--- src/rtl/wb_trace_buffer.sv ---
// ============================================================================
// Module      : wb_trace_buffer
// Description : Writeback trace FIFO with stream/circular modes, PC trigger
//               with post-trigger capture, and same-PC halt-loop detection.
// Revision    : 1.0 - initial release
// ============================================================================
`default_nettype none

module wb_trace_buffer #(
    parameter int XLEN      = 32,
    parameter int PC_W      = 32,
    parameter int DEPTH     = 16,
    parameter int POST_TRIG = 4,
    parameter int HALT_N    = 8
) (
    input  logic                     clk,
    input  logic                     rst_n,
    input  logic                     clear,
    input  logic                     mode,
    input  logic                     wb_valid,
    input  logic [PC_W-1:0]          wb_pc,
    input  logic                     wb_we,
    input  logic [4:0]               wb_rd,
    input  logic [XLEN-1:0]          wb_data,
    input  logic                     trig_en,
    input  logic [PC_W-1:0]          trig_pc,
    output logic                     out_valid,
    input  logic                     out_ready,
    output logic [PC_W-1:0]          out_pc,
    output logic                     out_we,
    output logic [4:0]               out_rd,
    output logic [XLEN-1:0]          out_data,
    output logic [$clog2(DEPTH):0]   level,
    output logic [31:0]              retire_cnt,
    output logic [15:0]              drop_cnt,
    output logic                     frozen,
    output logic                     halt
);

    localparam int AW     = $clog2(DEPTH);
    localparam int LW     = AW + 1;
    localparam int PCNT_W = (POST_TRIG > 0) ? $clog2(POST_TRIG + 1) : 1;
    localparam int HCNT_W = $clog2(HALT_N + 1);

    localparam logic [LW-1:0]     FULL_LVL = LW'(DEPTH);
    localparam logic [HCNT_W-1:0] HALT_MAX = HCNT_W'(HALT_N);

    localparam logic [1:0] ST_RUN    = 2'd0;
    localparam logic [1:0] ST_POST   = 2'd1;
    localparam logic [1:0] ST_FROZEN = 2'd2;

    logic [PC_W-1:0] pc_mem   [DEPTH];
    logic            we_mem   [DEPTH];
    logic [4:0]      rd_mem   [DEPTH];
    logic [XLEN-1:0] data_mem [DEPTH];

    logic [1:0]        state_q,    state_d;
    logic [AW-1:0]     wptr_q,     wptr_d;
    logic [AW-1:0]     rptr_q,     rptr_d;
    logic [LW-1:0]     level_q,    level_d;
    logic [31:0]       retire_q,   retire_d;
    logic [15:0]       drop_q,     drop_d;
    logic [PCNT_W-1:0] post_q,     post_d;
    logic [PC_W-1:0]   prev_pc_q,  prev_pc_d;
    logic              prev_vld_q, prev_vld_d;
    logic [HCNT_W-1:0] same_q,     same_d;
    logic              halt_q,     halt_d;

    logic capture, pop, full, wr_en, trig_hit;

    always_comb begin
        capture  = wb_valid && !clear && (state_q != ST_FROZEN);
        pop      = (level_q != '0) && out_ready && !clear;
        full     = (level_q == FULL_LVL);
        // A full buffer still accepts the entry if a slot frees this cycle or we overwrite.
        wr_en    = capture && (pop || !full || mode);
        trig_hit = trig_en && (wb_pc == trig_pc);

        state_d    = state_q;
        wptr_d     = wptr_q;
        rptr_d     = rptr_q;
        level_d    = level_q;
        retire_d   = retire_q;
        drop_d     = drop_q;
        post_d     = post_q;
        prev_pc_d  = prev_pc_q;
        prev_vld_d = prev_vld_q;
        same_d     = same_q;
        halt_d     = halt_q;

        if (clear) begin
            state_d    = ST_RUN;
            wptr_d     = '0;
            rptr_d     = '0;
            level_d    = '0;
            retire_d   = '0;
            drop_d     = '0;
            post_d     = '0;
            prev_vld_d = 1'b0;
            same_d     = '0;
            halt_d     = 1'b0;
        end else begin
            if (wr_en)
                wptr_d = wptr_q + AW'(1);
            if (pop || (capture && full && mode))
                rptr_d = rptr_q + AW'(1);
            if (capture && !pop && !full)
                level_d = level_q + LW'(1);
            else if (pop && !capture)
                level_d = level_q - LW'(1);
            if (capture && full && !pop && (drop_q != 16'hFFFF))
                drop_d = drop_q + 16'd1;

            if (wb_valid) begin
                retire_d   = retire_q + 32'd1;
                prev_pc_d  = wb_pc;
                prev_vld_d = 1'b1;
                if (prev_vld_q && (wb_pc == prev_pc_q)) begin
                    if (same_q != HALT_MAX)
                        same_d = same_q + HCNT_W'(1);
                end else begin
                    same_d = HCNT_W'(1);
                end
                if (same_d == HALT_MAX)
                    halt_d = 1'b1;
            end

            case (state_q)
                ST_RUN: begin
                    if (capture && trig_hit) begin
                        if (POST_TRIG == 0) begin
                            state_d = ST_FROZEN;
                        end else begin
                            state_d = ST_POST;
                            post_d  = PCNT_W'(POST_TRIG);
                        end
                    end
                end
                ST_POST: begin
                    if (capture) begin
                        post_d = post_q - PCNT_W'(1);
                        if (post_q == PCNT_W'(1))
                            state_d = ST_FROZEN;
                    end
                end
                default: ;
            endcase
        end
    end

    always_ff @(posedge clk or negedge rst_n) begin
        if (!rst_n) begin
            state_q    <= ST_RUN;
            wptr_q     <= '0;
            rptr_q     <= '0;
            level_q    <= '0;
            retire_q   <= '0;
            drop_q     <= '0;
            post_q     <= '0;
            prev_pc_q  <= '0;
            prev_vld_q <= 1'b0;
            same_q     <= '0;
            halt_q     <= 1'b0;
        end else begin
            state_q    <= state_d;
            wptr_q     <= wptr_d;
            rptr_q     <= rptr_d;
            level_q    <= level_d;
            retire_q   <= retire_d;
            drop_q     <= drop_d;
            post_q     <= post_d;
            prev_pc_q  <= prev_pc_d;
            prev_vld_q <= prev_vld_d;
            same_q     <= same_d;
            halt_q     <= halt_d;
        end
    end

    // Storage is not reset; the pointers and level alone define what is valid.
    always_ff @(posedge clk) begin
        if (wr_en) begin
            pc_mem[wptr_q]   <= wb_pc;
            we_mem[wptr_q]   <= wb_we;
            rd_mem[wptr_q]   <= wb_we ? wb_rd : 5'd0;
            data_mem[wptr_q] <= wb_data;
        end
    end

    assign out_valid  = (level_q != '0);
    assign out_pc     = pc_mem[rptr_q];
    assign out_we     = we_mem[rptr_q];
    assign out_rd     = rd_mem[rptr_q];
    assign out_data   = data_mem[rptr_q];
    assign level      = level_q;
    assign retire_cnt = retire_q;
    assign drop_cnt   = drop_q;
    assign frozen     = (state_q == ST_FROZEN);
    assign halt       = halt_q;

endmodule

`default_nettype wire

--- config.mk ---
export PLATFORM = asap7
export DESIGN_NAME = wb_trace_buffer
export DESIGN_NICKNAME = d
export VERILOG_FILES = /design/src/rtl/wb_trace_buffer.sv
export SDC_FILE = /design/constraint.sdc
export NUM_CORES = 1
export LEC_CHECK = 0
export BUFFER_PORTS_ARGS = -buffer_cell BUFx2_ASAP7_75t_R
export CAP_MARGIN = 10
export CORE_UTILIZATION = 55
export CORNER = TC
export DETAILED_ROUTE_END_ITERATION = 6
export GPL_TIMING_DRIVEN = 0
export PLACE_DENSITY = 0.84
export SYNTH_ARGS = -nofsm -noshare
export SYNTH_HDL_FRONTEND = slang
export SYNTH_SLANG_ARGS = --single-unit
--- constraint.sdc ---
# times in ps, capacitances in fF
create_clock -name clk -period 722 [get_ports clk]
set_input_delay 144.4 -clock clk [delete_from_list [all_inputs] [get_ports clk]]
set_output_delay 144.4 -clock clk [all_outputs]
set_load 0.5 [all_outputs]
# After elaboration in Yosys (flattened, before gate mapping)
# Memory sizes are Yosys's and may differ from the RTL's.
# Cells that the tools add are included.
# word_totals
register_bits	104
latch_bits	0
mem_bits_rw	1120
mem_bits_ro	0
output_inout_bits	126
n_memories	4
# classes
add_sub_neg	8
mul	0
n_div	0
order_cmp	0
eq_ne	13
shift	0
n_mux	34
bitwise	1
reduce_logical	35
# mem_list
memory	depth	word_bits	read_ports	rd_ports_with_merged_regs	write_ports	line_no	text
data_mem	16	32	1	0	1	55	logic [XLEN-1:0] data_mem [DEPTH];
pc_mem	16	32	1	0	1	52	logic [PC_W-1:0] pc_mem [DEPTH];
rd_mem	16	5	1	0	1	54	logic [4:0] rd_mem [DEPTH];
we_mem	16	1	1	0	1	53	logic we_mem [DEPTH];
# ops
operator	n
$eq 32x32->1	2
$mux 32	2
$mux 4	10
$add 32x1->32 const B	1
$mux 16	2
$mux 5	4
$add 16x1->16 const B	1
$ne 16x16->1 const B	1
$logic_and 1x1->1	15
$add 4x1->4 const B	3
$reduce_bool 2->1	5
$mux 3	3
$ne 3x3->1 const B	3
$mux 2	4
$mux 1	7
$pmux 3 s2	1
$reduce_bool 3->1	2
$add 5x1->5 const B	1
$eq 5x5->1 const B	1
$reduce_bool 5->1	1
$sub 5x1->5 const B	1
$eq 4x4->1 const B	1
$logic_not 1->1	4
$ne 4x4->1 const B	1
12 further kinds	15

# Longest topological paths before layout
# depth
depth_word	9
depth_mapped	12
depth_no_buf	10

# Least setup slack after synthesis
# OpenSTA, ideal clock, no wires.
# synth_timing
kind	input to register
startpoint	in wb_valid
endpoint	reg level_q[4] (netlist: level[4])
setup_ps	20.9
arrival_time_ps	442.3
setup_slack_ps	258.9
stages	11
path_cell_list	BUFx3 INVx1 AO211x2 NOR3x1 INVx1 FAx1 OR3x1 OR4x1 OA21x2 OAI21x1 AND3x1
# synth_via
elab_chain_cells	6
elab_cells_between_ends	9
cone_classes	mux (2); reduce/logical (7)
# synth_lines
element	line_no	text
from (decl)	20	input logic wb_valid,
$logic_and 1x1->1 (*) (2 in series)	72	capture = wb_valid && !clear && (state_q != ST_FROZEN);
$logic_and 1x1->1 (2 in series)	107	if (capture && !pop && !full)
$mux 5	107	
$mux 5	91	if (clear) begin
to (signal assigned)	168	level_q <= level_d;
to (decl)	60	logic [LW-1:0] level_q, level_d;
# Mark *: on every way between the ends. The rest lies on a longest branch, timed or not.
# A chain may end at the register's enable or synchronous reset.

# Worst setup path in the final report
# layout_timing
startpoint	reg rptr_q[0]
endpoint	out out_pc[22]
# layout_via
elab_chain_cells	1
# layout_lines
element	line_no	text
from (decl)	59	logic [AW-1:0] rptr_q, rptr_d;
from (signal assigned)	167	rptr_q <= rptr_d;
$mem_v2 16x32	n/a	
to (decl)	29	output logic [PC_W-1:0] out_pc,
# No other way between the ends.

==> summary.md <==
| Metric | Value |
|---|---|
| Outcome | completed |
| Max-slew headroom | 56.5% |
| Routed length on M2 | 7760 um |
| Multi-input gate area | 412 sq um |
| Post-Syn Area | 854 sq um |
| WHS | 48.4 ps |
| Max-Cap Viols | 0 |
| CTS tree | done |
| Kind of critical path | register to output port |
| Sequential fraction of the synthesis area | 42.9% |
| Vias in the first global route | 54700 |
| Leak | 0.884 uW |
| Syn avg cell area | 0.128 sq um |
| Fin. max-slew vios | 0 |
| Design Power | 6050 uW |
| Final wirelength | 26100 um |
| CTS buffer count | 66 |
| Overflow after GRT | 0 |
| Fin. Hold Viols | 0 |
| Clock Sink Count | 1224 |
| Crit-path cells | BUFx2 -> BUFx2 -> BUFx2 -> BUFx2 -> OA211x2 -> OR3x1 -> AND3x1 -> AO21x1 -> BUFx2 |
| Rows | 145 |
| Slowest stage delay, CP | 56 ps |
| Worst R2R End | level[4]$_DFFE_PN0P_ |
| Worst Max-Slew Pin Slew | 139 ps |
| First-pass GRT wire length | 36000 um |
| H-tree levels | 3 |
| Core area | 1540 sq um |
| CP Launch Point | rptr_q[0]$_DFFE_PN0P_ |
| Fmax | 1450 MHz |
| Die height | 41.4 um |
| Warnings, synthesis | 1 |
| M3 wire len | 12000 um |
| Reg2Reg Launch Point | level[2]$_DFFE_PN0P_ |
| Async S/R FF share, synth | 8.50% |
| Post-synth cell types | 42 |
| Final Wtd Congestion | 0.680 |
| CP Capture Type | output port |
| DR vias | 64800 |
| Register area | 366 sq um |
| Syn Inst Count | 6653 |
| Final Critical Period | 689 ps |
| Critical Path AT | 545 ps |
| Most frequent CP cell | BUFx2 |
| PD cells | 6630 nW/um^2 |
| Later-pin clock latency in the skew report | 111 ps |
| Synth Flop Type | DFFHQNx1 |
| Most frequent cells in the layout | AO21x1 (1209), NOR2x1 (1166), DFFHQNx1 (1120), BUFx2 (592), INVx1 (421) |
| CTS resizes | 0 |
| Fin crit share | 95.5% |
| Share of cells above drive strength 1 | 29.1% |
| Crit path capture | out_pc[22] |
| Commonest non-fill, non-tap cell in the layout | AO21x1 |
| DR WL/cell | 3.50 um |
| # fillers | 7516 |
| R2R depth | 11 |
| Clk slew on worst S/H paths | 17 ps |
| CP max stage cell | DFFASRHQNx1 |
| Post-CTS Setup Bufs | 0 |
| Largest net degree at the start of global routing | 45 |
| Antenna cells | 0 |
| GRT Total Usage | 17.6% |
| Area Growth Syn to Fin | 6.82% |
| CTS Root Buffer Type | BUFx8 |
| Setup TNS | 0 ps |
| Final ANT Viol Nets | 0 |
| DRC Markers | 0 |
| Via density | 8.69 |
| Die X-Extent | 41.4 um |
| Dpl hpwl | 20000 um |
| M4 WL | 5320 um |
| Max Clock Skew | 12.4 ps |
| Final setup violation count | 0 |
| Critical Path Start Type | register |
| Reg2reg setup slack | 299 ps |
| Die ar. | 1710 sq um |
| CP required | 578 ps |
| Max VDD drop | 0.00348 V |
| Buffers on Ports | 216 |
| RSZ-0062 raised after global routing | false |
| Layout Nets | 7153 |
| Seq cells post-synth | 1224 |
| Hold Path Class | primary input to asynchronous set/reset pin |
| DRT iter0 DRCs | 1797 |
| First drt pass iteration count | 6 |
| Crit Path Max Fanout | 10 |
| Starting density of the core | 55.4% |
| I/O Pins | 235 |
| Clock Tree Buf Depth | 3 |
| Post-CTS Hold Fix Bufs | 0 |
[worst max-delay path, delay by kind of cell (launching register included)]
kind | cells | cell delay (ps)
DFF | 1 | 56
buffers and inverters | 5 | 217
AOI/OAI and AO/OA | 2 | 82
and+or+nand+nor | 2 | 61
[Yosys cell counts (2+ instances only)]
| cell | number | area share [%] |
|---|---|---|
| AOI22x1 | 5 | 0.085 |
| XNOR2x2 | 24 | 0.45 |
| NOR2x1 | 1166 | 12 |
| OA211x2 | 351 | 4.8 |
| AOI21x1 | 14 | 0.19 |
| AND4x1 | 14 | 0.17 |
| OA21x2 | 141 | 1.7 |
| BUFx2 | 360 | 3.1 |
| AND3x1 | 161 | 1.6 |
| XOR2x2 | 47 | 0.88 |
| BUFx12f | 38 | 1.2 |
| BUFx3 | 173 | 1.8 |
| NAND2x1 | 358 | 3.7 |
| FAx1 | 2 | 0.048 |
| BUFx6f | 29 | 0.50 |
| OA22x2 | 2 | 0.034 |
| XNOR2x1 | 3 | 0.061 |
| AND5x1 | 6 | 0.082 |
| INVx1 | 421 | 2.2 |
| AO21x1 | 1209 | 12 |
| BUFx4f | 11 | 0.15 |
| OR3x1 | 163 | 1.7 |
| DFFASRHQNx1 | 104 | 4.6 |
| OR4x1 | 22 | 0.26 |
| OR5x1 | 10 | 0.14 |
| OAI21x1 | 131 | 1.8 |
| AO221x1 | 5 | 0.085 |
| BUFx5 | 3 | 0.041 |
| AND2x2 | 240 | 2.5 |
| BUFx4 | 4 | 0.048 |
| AOI211x1 | 2 | 0.041 |
| NOR3x1 | 3 | 0.056 |
| DFFHQNx1 | 1120 | 38 |
| AO21x2 | 233 | 2.8 |
| OR2x2 | 71 | 0.73 |
[worst min-delay path by stage]
stage | to | slack (ps)
5_1_grt | level[2]$_DFFE_PN0P_ | 43
2_1_floorplan | drop_cnt[15]$_DFFE_PN0P_ | 56
6_report | level[2]$_DFFE_PN0P_ | 48
3_5_place_dp | drop_cnt[15]$_DFFE_PN0P_ | 58
3_3_place_gp | drop_cnt[15]$_DFFE_PN0P_ | 58
4_1_cts | level[0]$_DFFE_PN0P_ | 44
[power breakdown]
part / switching, uW / internal, uW
clock network: 732 / 712
logic: 1190 / 1040
registers: 133 / 2240
[layout make-up]
type | count | share of cell area [%]
tap | 363 | 1.16
sequential | 1224 | 40.1
multi-input combinational | 4388 | 45.1
tie | 104 | 0.499
clock buffer | 102 | 2.68
timing repair buffer | 218 | 1.81
clock inverter | 17 | 0.249
inverter | 422 | 2.03
buffer | 618 | 6.32
[state kept, by name, indices dropped and copies added (netlist names)]
register and flops:
data_mem 512, pc_mem 512, rd_mem 80, prev_pc_q 32, retire_cnt 32, drop_cnt 16
we_mem 16, level 5, rptr_q 4, same_q 4, wptr_q 4, post_q 3
state_q 2, halt 1, prev_vld_q 1
[per-layer routing]
| metal | vias up | track usage (%) |
|---|---|---|
| M3 | 6706 | 34.5 |
| M2 | 34700 | 39.0 |
| M6 | 2 | 0.0760 |
| M7 | - | 0 |
| M1 | 22600 | - |
| M4 | 719 | 8.99 |
| M5 | 68 | 3.98 |
[cell families (layout without fill, tap and decap cells)]
kind of cell	after synthesis	count (layout)	synth area share, %
AO/OA/AOI/OAI	2097	2097	23.9
XOR/XNOR	74	74	1.39
adder cells (fa/ha/maj)	2	2	0.0478
buffers and inverters	1040	1377	8.91
flip-flops	1224	1224	42.9
other	1	104	0.00512
AND/OR/NAND/NOR	2215	2215	22.8
[stage by stage]
stage	setup slack, ps	instances	utilization, %	cell area, sq um
after CTS	48.3	7456	59.2	912
after floorplan	259	6756	-	859
final	32.6	7456	59.2	912
after global placement	168	7335	57.4	885
after global routing	31.2	7456	59.2	912
after detailed placement	170	7337	57.5	886
(Power assumes the default switching activity.)
